File: src/rtl/alu_pkg.sv
// Shared definitions for the multi-cycle ALU sequencer: opcodes, FSM states, error bits.
// Latency: n/a (declarations only).
// Backpressure: n/a.
package alu_pkg;

   localparam logic [3:0] OP_ADD = 4'b0010;
   localparam logic [3:0] OP_SUB = 4'b0011;
   localparam logic [3:0] OP_MUL = 4'b0100;
   localparam logic [3:0] OP_DIV = 4'b0101;
   localparam logic [3:0] OP_MOD = 4'b0110;

   // ERR bit positions: SUB borrow and divide-by-zero
   localparam int ERR_OVF = 0;
   localparam int ERR_DZE = 1;

   typedef enum logic [1:0] {
      IDLE = 2'd0,
      ITER = 2'd1,
      DONE = 2'd2
   } state_t;

   // Iteration core mode: shift-add multiply or restoring divide
   typedef enum logic {
      MODE_MUL = 1'b0,
      MODE_DIV = 1'b1
   } iter_mode_t;

endpackage

File: src/rtl/alu_iter_core.sv
// Iterative engine: shift-add multiply or restoring divide, one bit per cycle.
// Latency: WIDTH cycles after i_start; o_done is high during the final iteration cycle.
// Backpressure: none; the FSM starts it only when idle and discards it through reset.
module alu_iter_core
   import alu_pkg::*;
#(
   parameter int WIDTH = 16
) (
   input  logic               i_clk,
   input  logic               i_rst,
   input  logic               i_start,
   input  iter_mode_t         i_mode,
   input  logic [WIDTH-1:0]   i_a,
   input  logic [WIDTH-1:0]   i_b,
   output logic               o_done,
   output logic [2*WIDTH-1:0] o_res_nxt
);

   localparam int CW = $clog2(WIDTH + 1);

   // r_acc: upper half = partial product / remainder, lower half = multiplier / dividend-quotient
   logic [2*WIDTH-1:0] r_acc;
   logic [WIDTH-1:0]   r_opnd;
   iter_mode_t         r_mode;
   logic [CW-1:0]      r_cnt;
   logic               r_active;

   logic [WIDTH:0]     w_mul_sum;
   logic [2*WIDTH-1:0] w_mul_nxt;
   logic [WIDTH:0]     w_div_trial;
   logic               w_div_ge;
   logic [WIDTH-1:0]   w_div_sub;
   logic [2*WIDTH-1:0] w_div_nxt;

   // Multiply step: add multiplicand when the multiplier LSB is set, then shift right
   assign w_mul_sum = {1'b0, r_acc[2*WIDTH-1:WIDTH]} + {1'b0, r_opnd & {WIDTH{r_acc[0]}}};
   assign w_mul_nxt = {w_mul_sum, r_acc[WIDTH-1:1]};

   // Divide step: shift the next dividend bit into the remainder and trial-subtract.
   // When the subtraction fits, the true difference is below 2^WIDTH, so a WIDTH-bit
   // subtract is exact.
   assign w_div_trial = r_acc[2*WIDTH-1:WIDTH-1];
   assign w_div_ge    = (w_div_trial >= {1'b0, r_opnd});
   assign w_div_sub   = w_div_trial[WIDTH-1:0] - r_opnd;
   assign w_div_nxt   = w_div_ge ? {w_div_sub, r_acc[WIDTH-2:0], 1'b1}
                                 : {w_div_trial[WIDTH-1:0], r_acc[WIDTH-2:0], 1'b0};

   assign o_res_nxt = (r_mode == MODE_DIV) ? w_div_nxt : w_mul_nxt;
   assign o_done    = r_active && (r_cnt == CW'(WIDTH - 1));

   // Load operands on start, then advance one bit per cycle until the last iteration
   always_ff @(posedge i_clk) begin
      if (i_rst) begin
         r_acc    <= '0;
         r_opnd   <= '0;
         r_mode   <= MODE_MUL;
         r_cnt    <= '0;
         r_active <= 1'b0;
      end else if (i_start) begin
         r_acc    <= {{WIDTH{1'b0}}, i_a};
         r_opnd   <= i_b;
         r_mode   <= i_mode;
         r_cnt    <= '0;
         r_active <= 1'b1;
      end else if (r_active) begin
         r_acc <= o_res_nxt;
         if (o_done) begin
            r_active <= 1'b0;
            r_cnt    <= '0;
         end else begin
            r_cnt <= r_cnt + CW'(1);
         end
      end
   end

endmodule

File: src/rtl/alu_sequencer.sv
// Multi-cycle ALU controller (ADD/SUB 1 cycle, MUL/DIV/MOD iterative); optional ALU_CHAIN_EN reuses last result as IN1.
// Latency: RSP_VALID 1 cycle after accept for ADD/SUB/NOP/divide-by-zero, WIDTH+1 cycles for MUL/DIV/MOD.
// Backpressure: result held in DONE until RSP_READY; CMD_READY low outside IDLE, so the source must hold CMD_VALID.
module alu_sequencer
   import alu_pkg::*;
#(
   parameter int WIDTH = 16
) (
   input  logic               CLK,
   input  logic               RST,
   input  logic               CMD_VALID,
   output logic               CMD_READY,
   input  logic [WIDTH-1:0]   IN1,
   input  logic [WIDTH-1:0]   IN2,
   input  logic [3:0]         OP,
   input  logic               CMD_CHAIN,
   output logic               RSP_VALID,
   input  logic               RSP_READY,
   output logic [2*WIDTH-1:0] OUT,
   output logic [1:0]         ERR,
   output logic               BUSY
);

   state_t             r_state;
   state_t             w_state_nxt;
   logic [3:0]         r_op;
   logic [2*WIDTH-1:0] r_out;
   logic [1:0]         r_err;

   logic [WIDTH-1:0]   w_in1;
   logic [WIDTH:0]     w_add;
   logic               w_start;
   iter_mode_t         w_mode;
   logic               w_load;
   logic [2*WIDTH-1:0] w_out_nxt;
   logic [1:0]         w_err_nxt;
   logic               w_core_done;
   logic [2*WIDTH-1:0] w_core_res;

`ifdef ALU_CHAIN_EN
   logic [WIDTH-1:0]   r_chain;

   assign w_in1 = CMD_CHAIN ? r_chain : IN1;

   // Remember the low half of each result as it is delivered to the consumer
   always_ff @(posedge CLK) begin
      if (RST) begin
         r_chain <= '0;
      end else if ((r_state == DONE) && RSP_READY) begin
         r_chain <= r_out[WIDTH-1:0];
      end
   end
`else
   logic w_unused_chain;

   assign w_in1          = IN1;
   assign w_unused_chain = CMD_CHAIN;
`endif

   assign w_add = {1'b0, w_in1} + {1'b0, IN2};

   alu_iter_core #(
      .WIDTH     (WIDTH)
   ) u_core (
      .i_clk     (CLK),
      .i_rst     (RST),
      .i_start   (w_start),
      .i_mode    (w_mode),
      .i_a       (w_in1),
      .i_b       (IN2),
      .o_done    (w_core_done),
      .o_res_nxt (w_core_res)
   );

   // FSM state register; reset abandons any iteration in flight
   always_ff @(posedge CLK) begin
      if (RST) begin
         r_state <= IDLE;
      end else begin
         r_state <= w_state_nxt;
      end
   end

   // Next state, core start, and the result to capture on entry to DONE
   always_comb begin
      w_state_nxt = r_state;
      w_start     = 1'b0;
      w_mode      = MODE_MUL;
      w_load      = 1'b0;
      w_out_nxt   = '0;
      w_err_nxt   = '0;
      case (r_state)
         IDLE: begin
            if (CMD_VALID) begin
               case (OP)
                  OP_ADD: begin
                     w_state_nxt = DONE;
                     w_load      = 1'b1;
                     w_out_nxt   = {{(WIDTH-1){1'b0}}, w_add};
                  end
                  OP_SUB: begin
                     w_state_nxt        = DONE;
                     w_load             = 1'b1;
                     w_out_nxt          = {{WIDTH{1'b0}}, w_in1} - {{WIDTH{1'b0}}, IN2};
                     w_err_nxt[ERR_OVF] = (w_in1 < IN2);
                  end
                  OP_MUL: begin
                     w_state_nxt = ITER;
                     w_start     = 1'b1;
                     w_mode      = MODE_MUL;
                  end
                  OP_DIV, OP_MOD: begin
                     if (IN2 == '0) begin
                        w_state_nxt        = DONE;
                        w_load             = 1'b1;
                        w_err_nxt[ERR_DZE] = 1'b1;
                     end else begin
                        w_state_nxt = ITER;
                        w_start     = 1'b1;
                        w_mode      = MODE_DIV;
                     end
                  end
                  default: begin
                     w_state_nxt = DONE;
                     w_load      = 1'b1;
                  end
               endcase
            end
         end
         ITER: begin
            if (w_core_done) begin
               w_state_nxt = DONE;
               w_load      = 1'b1;
               if (r_op == OP_MUL) begin
                  w_out_nxt = w_core_res;
               end else if (r_op == OP_MOD) begin
                  w_out_nxt = {{WIDTH{1'b0}}, w_core_res[2*WIDTH-1:WIDTH]};
               end else begin
                  w_out_nxt = {{WIDTH{1'b0}}, w_core_res[WIDTH-1:0]};
               end
            end
         end
         DONE: begin
            if (RSP_READY) begin
               w_state_nxt = IDLE;
            end
         end
         default: begin
            w_state_nxt = IDLE;
         end
      endcase
   end

   // Latch the opcode on acceptance; capture OUT/ERR on entry to DONE and keep them afterwards
   always_ff @(posedge CLK) begin
      if (RST) begin
         r_op  <= '0;
         r_out <= '0;
         r_err <= '0;
      end else begin
         if ((r_state == IDLE) && CMD_VALID) begin
            r_op <= OP;
         end
         if (w_load) begin
            r_out <= w_out_nxt;
            r_err <= w_err_nxt;
         end
      end
   end

   assign CMD_READY = (r_state == IDLE);
   assign RSP_VALID = (r_state == DONE);
   assign BUSY      = (r_state != IDLE);
   assign OUT       = r_out;
   assign ERR       = r_err;

endmodule

File: config.mk
export PLATFORM = ihp-sg13g2
export DESIGN_NAME = alu_sequencer
export DESIGN_NICKNAME = d
export VERILOG_FILES = /design/src/rtl/alu_pkg.sv /design/src/rtl/alu_iter_core.sv /design/src/rtl/alu_sequencer.sv
export SDC_FILE = /design/constraint.sdc
export NUM_CORES = 1
export LEC_CHECK = 0
export ABC_AREA = 1
export ABC_CLOCK_PERIOD_IN_PS = 5200
export BUFFER_PORTS_ARGS = -buffer_cell sg13g2_buf_2
export CAP_MARGIN = 20
export CORE_MARGIN = 22
export CORE_UTILIZATION = 65
export DETAILED_ROUTE_END_ITERATION = 16
export PLACE_DENSITY = 0.87
export SLEW_MARGIN = 25
export SYNTH_ARGS = -nofsm -noshare
export SYNTH_HDL_FRONTEND = slang
export SYNTH_HIERARCHICAL = 1
export SYNTH_SLANG_ARGS = --single-unit
File: constraint.sdc
create_clock -name CLK -period 5.2 [get_ports CLK]
set_input_delay 0.26 -clock CLK [delete_from_list [all_inputs] [get_ports CLK]]
set_output_delay 0.26 -clock CLK [all_outputs]
set_load 0.02 [all_outputs]
==> results of run 1 <==
-- cells in the final DEF (no fill, tap or decap), types with 30 or more instances in the layout --
cell      instances
nand2_2          59
nand2_1         171
nand3_1          74
nor2b_1          34
nand2b_1         31
nor2_1          102
dfrbpq_1         95
a21oi_1         124
buf_1            59
nor3_1           30
inv_1           138
o21ai_1         109
tiehi            95
buf_2            76
-- where the power goes --
part / switching [uW] / internal (uW)
combinational: 215 / 106
clock: 221 / 461
sequential: 16.2 / 1030
total: 452 / 1590
-- registers in the layout, indices dropped and copies added (netlist names) --
register and cells:
OUT 32, u_core/r_acc 32, u_core/r_opnd 16, u_core/r_cnt 5, r_op 4, ERR 2, r_state 2, u_core/r_active 1
u_core/r_mode 1
-- cells by family (layout without fill, tap and decap cells) --
family	count (synthesis)	after routing	share of synthesized area, %
AOI/OAI and AO/OA	276	276	19.3
xor gates and xnor gates	30	30	3.20
buffers and inverters	193	293	9.39
DFF	95	95	34.2
muxes	2	2	0.267
other	2	95	0.107
and+or+nand+nor	536	536	33.6
-- routing by layer --
layer	track usage, %	wire length [microns]	vias up
Metal1	-	-	4057
Metal2	30.1	15000	3539
Metal3	18.7	13900	477
Metal4	0.955	3340	9
Metal5	0.0391	64	-
-- per-stage QoR --
step / power [uW] / worst slack, ns
final: 2050 / 1.95
after global routing: 2120 / 1.68
after CTS: 2050 / 2.02
after detailed placement: 1360 / 2.06
after global placement: 1360 / 2.15
after floorplan: 1290 / 2.86
-- worst paths after layout --
kind | depth (start not counted) | start | endpoint
max | 30 | u_core/r_acc[15] | OUT[11]
min | 2 | RST | r_state[1]
max reg2reg | 30 | u_core/r_acc[15] | OUT[11]
min reg2reg | 2 | r_op[3] | r_op[3]
-- worst reg2reg max path: cells and delay by family, from the launching register on --
family	cells	stage delay, ns
buf+inv	4	0.53
simple gates	21	1.73
flops	1	0.24
compound gates	5	0.66
-- cell type report --
type | instances | area [sq um] | share of cell area [%]
clock buffer | 17 | 749 | 4.79
clock inverter | 1 | 5.44 | 0.0348
inverter | 140 | 775 | 4.95
multi-input combinational | 844 | 7660 | 48.9
sequential | 95 | 4650 | 29.7
tie | 95 | 689 | 4.41
timing repair buffer | 135 | 1120 | 7.14
==> results.md, run 1 <==
* Antenna Cells at 0
* Hold Vio Cnt, Final at 0
* Crit-path leading delay family: simple AND/OR/NAND/NOR gates
* Cells after DPL at 1309
* Root buf cell: buf_8
* Reg clk slew, reported paths at 0.03 ns
* Synth Register Bits at 95
* Area leader, netlist: dfrbpq_1
* DP Area at 14900 sq um
* Hpwl dp at 26000 microns
* Leading post-synthesis cells by cell area: dfrbpq_1 34%, nand2_1 9.1%, a21oi_1 8.3%, o21ai_1 7.3%, inv_1 5.5%
* Non-filler cells, final at 1327
* Layout cell share with drive strength beyond 1 at 12.9%
* Bufs and invs on worst path at 4
* YS warnings at 4
* Clk Latency, worst-skew pair at 0.29 ns
* Core Box Area at 20800 sq um
* First drt pass iteration count at 4
* Initial Utilization at 65.6%
* Hold Buf Count CTS at 0
* Slew HR at 82.9%
* Final instance area at 15600 sq um
* CTS HTree Levels at 4
* DRC violations left at 0
* Most common cell in the netlist: nand2_1
* Die X at 189 microns
* R2R Setup Slk at 1.95 ns
* Routed length per placed instance at 24.3 microns
* Synthesis-to-layout area growth at 15.0%
* Post-CTS Setup Bufs at 0
* # rows at 38
* Largest stage delay on the critical path at 0.24 ns
* Crit path time final at 3.25 ns
* GRT Total Usage at 12.1%
* Hold Crit Class: in -> reg
* Num CTS Buffers at 17
* Port Buffers at 76
* Worst-Margin Slew at 0.429 ns
* # Taps at 0
* Die extent in y at 189 microns
* PostCTS Resize Cnt at 0
* Setup TNS at 0 ns
* Post-layout util at 75.4%
* Register area share after synthesis at 34.2%
* Data arrival, critical path at 3.42 ns
* MaxCap Viol Count at 0
* # nets final at 1369
* DRT Wirelength at 32200 microns
* Most frequent cells after synthesis: 171 x nand2_1, 137 x inv_1, 124 x a21oi_1
* Critical Path Start Type: flip-flop
* Max Clock Freq at 308 MHz
* CP Data Required Time at 5.37 ns
* Total grt overflow at 0
* Total number of clock tree sinks at 95
* Hold WS at 0.126 ns
* Final Max Slew Viols at 0
* Global placer's final weighted congestion at 0.571
* Worst clock skew at 0.00575 ns
* Maximum VDD drop at 0.00275 V
* Largest net degree at the start of global routing at 17
* Cell area after synthesis at 13600 sq um
* CP max stage cell: dfrbpq_1
* Crit Path Max Fanout at 8
* Vias in the first global route at 7689
* Failing checks: max-fanout violations
* Routed Antenna Nets at 0
* First-pass GRT wire length at 49900 microns
* Fillers at 998
* PwrDens at 131 nW/um^2
* Fin crit share at 62.5%
* Routed vias at 8082
* Max-fanout violation count at 1
* CTS Buffer Depth at 2
* Initial antenna violation count at 0
* CP Capture Type: flip-flop
* 1st-iter DRT viols at 601
* Avg Inst Size Synth at 12.0 sq um
* Syn Inst Count at 1134
* Kind of critical path: reg -> reg
* Static Leak at 0.400 uW
* CTS tree: built
* Post-synth top flop: dfrbpq_1
* Unrepaired setup endpoints after global routing: no
* Synth top area share at 34.2%
* Setup violators final at 0
* Most used cell, CP: nand3_1
* Ports at 78
* Vias per inst at 6.09
* Status: finished, violations left
* Distinct cell type count after synthesis at 36
* Die area at 35600 sq um
Note: power is estimated with default switching activity, not from simulation.
==> inputs of run 2 (changes only) <==
--- a/config.mk
+++ b/config.mk
@@ -6,13 +6,13 @@
 export NUM_CORES = 1
 export LEC_CHECK = 0
 export ABC_AREA = 1
-export ABC_CLOCK_PERIOD_IN_PS = 5200
+export ABC_CLOCK_PERIOD_IN_PS = 3100
 export BUFFER_PORTS_ARGS = -buffer_cell sg13g2_buf_2
 export CAP_MARGIN = 20
 export CORE_MARGIN = 22
-export CORE_UTILIZATION = 65
+export CORE_UTILIZATION = 61
 export DETAILED_ROUTE_END_ITERATION = 16
-export PLACE_DENSITY = 0.87
+export PLACE_DENSITY = 0.83
 export SLEW_MARGIN = 25
 export SYNTH_ARGS = -nofsm -noshare
 export SYNTH_HDL_FRONTEND = slang
==> constraint.sdc (replaced) <==
create_clock -name CLK -period 3.1 [get_ports CLK]
set_input_delay 0.155 -clock CLK [delete_from_list [all_inputs] [get_ports CLK]]
set_output_delay 0.155 -clock CLK [all_outputs]
set_load 0.02 [all_outputs]
==> results.md, run 2 (synthesis results as in run 1) <==
* Status: finished, violations left
* Failing checks: max-fanout violations
* Die extent in y at 193 microns
* CP Data Required Time at 3.29 ns
* Static Leak at 0.465 uW
* Hold Crit Class: in -> reg
* Crit Path Max Fanout at 7
* Die X at 193 microns
* Vias in the first global route at 7735
* Core Box Area at 21900 sq um
* First drt pass iteration count at 5
* R2R Setup Slk at 0.22 ns
* Global placer's final weighted congestion at 0.551
* Largest stage delay on the critical path at 0.22 ns
* CP startpoint: u_core/r_opnd[0]
* Max Clock Freq at 347 MHz
* Hold Vio Cnt, Final at 0
* Initial antenna violation count at 0
* Metal4 wire length at 2010 microns
* Root buf cell: buf_8
* Vias per inst at 5.94
* CTS HTree Levels at 4
* Kind of critical path: reg -> reg
* Fin crit share at 92.8%
* Reg-to-Reg End: OUT[15]
* Hold Buf Count CTS at 0
* Maximum VDD drop at 0.00384 V
* Port Buffers at 76
* PostCTS Resize Cnt at 0
* Commonest cells after routing, fill and taps aside: 171 x nand2_1, 138 x inv_1, 124 x a21oi_1
* Total grt overflow at 0
* Setup violators final at 0
* 1st-iter DRT viols at 476
* Layout cell share with drive strength beyond 1 at 13.1%
* Worst R2R Path Depth at 29
* CP Capture Type: flip-flop
* Data arrival, critical path at 3.06 ns
* Crit path time final at 2.88 ns
* Largest net degree at the start of global routing at 17
* GRT Total Usage at 11.4%
* CTS Buffer Depth at 2
* DRT Wirelength at 31300 microns
* Num CTS Buffers at 17
* Slew HR at 82.6%
* Worst r2r src: u_core/r_opnd[0]
* Synthesis-to-layout area growth at 15.3%
* Die area at 37400 sq um
* DRC violations left at 0
* CP max stage cell: dfrbpq_1
* Number of cells on the critical path at 29
* Hpwl dp at 25200 microns
* Most used cell, CP: nand2_2
* # nets final at 1373
* Initial Utilization at 62.0%
* Total number of clock tree sinks at 95
* Crit-path leading delay family: simple AND/OR/NAND/NOR gates
* Crit path to: OUT[15]
* Post-CTS Setup Bufs at 0
* Routed vias at 7909
* Reg clk slew, reported paths at 0.03 ns
* Setup TNS at 0 ns
* Routed wl Metal3 at 13900 microns
* Unrepaired setup endpoints after global routing: no
* Hold WS at 0.0231 ns
* DRT Metal2 WL at 15200 microns
* Final Max Slew Viols at 0
* Routed length per placed instance at 23.5 microns
* # Taps at 0
* Most common cell after layout, fill and taps aside: nand2_1
* Worst clock skew at 0.00839 ns
* # rows at 39
* Post-layout util at 71.5%
* Ports at 78
* Clk Latency, worst-skew pair at 0.31 ns
* Max-fanout violation count at 1
* Antenna Cells at 0
* Routed Antenna Nets at 0
* First-pass GRT wire length at 48600 microns
* Critical Path Start Type: flip-flop
* CTS tree: built
* PwrDens at 219 nW/um^2
* Worst-Margin Slew at 0.436 ns
* MaxCap Viol Count at 0
* Bufs and invs on worst path at 3
[run 2: changes by cell type in the layout (fill, tap and decap cells not counted)]
cell | before | now
buf_1 | 59 | 60
buf_2 | 76 | 79
[run 2: power by group]
| part | switching, uW | total, uW | internal (uW) |
|---|---|---|---|
| registers | 27.2 | 1750 | 1720 |
| logic | 350 | 532 | 182 |
| clock network | 380 | 1150 | 774 |
| total | 758 | 3440 | 2680 |
[run 2: through the flow]
| step | cells | instance area [sq um] | total power [uW] | setup slack (ns) |
|---|---|---|---|---|
| global route | 1331 | 15700 | 3550 | 0.00607 |
| CTS | 1331 | 15700 | 3440 | 0.201 |
| global placement | 1313 | 14900 | 2270 | 0.296 |
| finish | 1331 | 15700 | 3440 | 0.222 |
| floorplan | 1227 | 14300 | 2160 | 0.762 |
| detailed placement | 1313 | 14900 | 2280 | 0.205 |
[run 2: cell type report]
class | instances | area [sq um]
Clock buffer | 17 | 749
Tie cell | 95 | 689
Inverter | 140 | 775
Clock inverter | 1 | 5.44
Multi-Input combinational cell | 844 | 7660
Fill cell | 1138 | 6250
Timing Repair Buffer | 139 | 1150
Sequential cell | 95 | 4650
[run 2: worst min path at each step]
stage	end	from	cells past startpoint
finish	OUT[1]	RST	2
global route	OUT[1]	RST	2
CTS	OUT[1]	RST	2
detailed placement	r_op[3]	r_op[3]	2
global placement	r_op[3]	r_op[3]	2
floorplan	u_core/r_cnt[4]	u_core/r_cnt[4]	2
[run 2: routing by layer]
metal / vias up / share of wire [%] / GRT usage (%)
Metal5: - / 0.35 / 0
Metal4: 11 / 6.4 / 0.647
Metal3: 343 / 45 / 18.5
Metal2: 3502 / 49 / 27.6
Metal1: 4053 / - / -
==> inputs of run 3 (changes only) <==
--- a/config.mk
+++ b/config.mk
@@ -9,10 +9,10 @@
 export ABC_CLOCK_PERIOD_IN_PS = 3100
 export BUFFER_PORTS_ARGS = -buffer_cell sg13g2_buf_2
 export CAP_MARGIN = 20
-export CORE_MARGIN = 22
 export CORE_UTILIZATION = 61
 export DETAILED_ROUTE_END_ITERATION = 16
 export PLACE_DENSITY = 0.83
+export RECOVER_POWER = 25
 export SLEW_MARGIN = 25
 export SYNTH_ARGS = -nofsm -noshare
 export SYNTH_HDL_FRONTEND = slang
==> results.md, run 3 (synthesis results as in run 1) <==
* Static Leak at 0.461 uW
* Place WS at 0.216 ns
* Ports at 78
* Setup TNS at 0 ns
* Kind of critical path: reg -> reg
* Final Max Slew Viols at 0
* Die area at 34000 sq um
* Vias in the first global route at 7753
* CTS HTree Levels at 4
* CP Data Required Time at 3.28 ns
* DRC violations left at 0
* Max-fanout violation count at 1
* Routed length per placed instance at 22.8 microns
* Routed vias at 7935
* Synthesis-to-layout area growth at 15.2%
* 1st-iter DRT viols at 510
* Reg clk slew, reported paths at 0.03 ns
* Maximum VDD drop at 0.00809 V
* Layout cell share with drive strength beyond 1 at 10.8%
* Initial antenna violation count at 0
* Hold Vio Cnt, Final at 0
* Clk Latency, worst-skew pair at 0.30 ns
* # nets final at 1377
* PwrDens at 220 nW/um^2
* Failing checks: max-fanout violations
* Routed wl Metal3 at 14100 microns
* Final worst slack at 0.221 ns
* Commonest cells after routing, fill and taps aside: 171 x nand2_1, 138 x inv_1, 123 x a21oi_1
* Most common cell after layout, fill and taps aside: nand2_1
* Most used cell, CP: nand3_1
* CP Capture Type: flip-flop
* Worst clock skew at 0.00482 ns
* Die extent in y at 184 microns
* Hpwl dp at 24700 microns
* Num CTS Buffers at 17
* DRT Wirelength at 30500 microns
* Largest stage delay on the critical path at 0.23 ns
* Total grt overflow at 0
* Port Buffers at 76
* Fin crit share at 92.9%
* Hold Crit Class: in -> reg
* Die X at 184 microns
* Crit Path Max Fanout at 5
* Total number of clock tree sinks at 95
* Initial Utilization at 62.0%
* Routed Antenna Nets at 0
* Max Clock Freq at 347 MHz
* Global placer's final weighted congestion at 0.543
* # rows at 39
* # Taps at 0
* Antenna Cells at 0
* Worst-Margin Slew at 0.433 ns
* CP max stage cell: dfrbpq_1
* First drt pass iteration count at 7
* Data arrival, critical path at 3.06 ns
* Crit path time final at 2.88 ns
* Core Box Area at 21900 sq um
* Largest net degree at the start of global routing at 17
* Root buf cell: buf_8
* Setup violators final at 0
* GRT Total Usage at 12.4%
* CTS Buffer Depth at 2
* Metal4 wire length at 1900 microns
* CTS tree: built
* Vias per inst at 5.94
* Critical Path Start Type: flip-flop
* MaxCap Viol Count at 0
* Slew HR at 82.7%
* First-pass GRT wire length at 48800 microns
* Status: finished, violations left
* DRT Metal2 WL at 14500 microns
## run 3: cell type report
type	instances	area, sq um
fill	1132	6260
inverter	140	775
multi-input combinational	844	7670
clock buffer	17	749
tie	95	689
timing repair buffer	143	1130
sequential	95	4650
clock inverter	1	5.44
## run 3: what timing repair did
item                                    in CTS  in global routing
setup buffers                                0                  4
endpoints found under the setup margin       0                 13
resized for setup                            0                  4
hold buffers                                 1                  0
endpoints found under the hold margin        2                  0
## run 3: worst max-delay path, delay by kind of cell, from the launching register on
kind                   cells  cell delay (ns)
flip-flops                 1             0.23
buffers and inverters      2             0.30
AO/OA/AOI/OAI              4             0.39
AND/OR/NAND/NOR           22             1.85
## run 3: worst paths after layout
| path | from | cells past startpoint | slack, ns | to |
|---|---|---|---|---|
| setup / recovery | u_core/r_acc[16] | 28 | 0.22 | OUT[6] |
| hold / removal | RSP_READY | 3 | 0.06 | r_state[1] |
| setup reg to reg | u_core/r_acc[16] | 28 | 0.22 | OUT[6] |
| hold reg to reg | u_core/r_cnt[4] | 2 | 0.29 | u_core/r_cnt[4] |
## run 3: where the power goes
part | internal (uW) | total (uW) | switching (uW)
clock | 773 | 1160 | 382
combinational | 186 | 539 | 353
sequential | 1720 | 1750 | 27.1
## run 3: routing by layer
metal | part of all wire, % | track usage (%) | vias to the layer above
Metal5 | 0.12 | 0 | -
Metal4 | 6.2 | 0.0397 | 6
Metal3 | 46 | 20.4 | 324
Metal2 | 47 | 30.2 | 3528
Metal1 | - | - | 4077
## run 3: stage by stage
step                std cells  area (sq um)  hold WS [ns]  power (uW)  util (%)
global placement         1312         14900         0.279        2270      68.0
detailed placement       1312         14900         0.290        2280      68.0
CTS                      1331         15700        0.0288        3440      71.5
floorplan                1227         14300         0.266        2160         -
global route             1335         15700        0.0361        3570      71.4
finish                   1335         15700        0.0582        3450      71.4
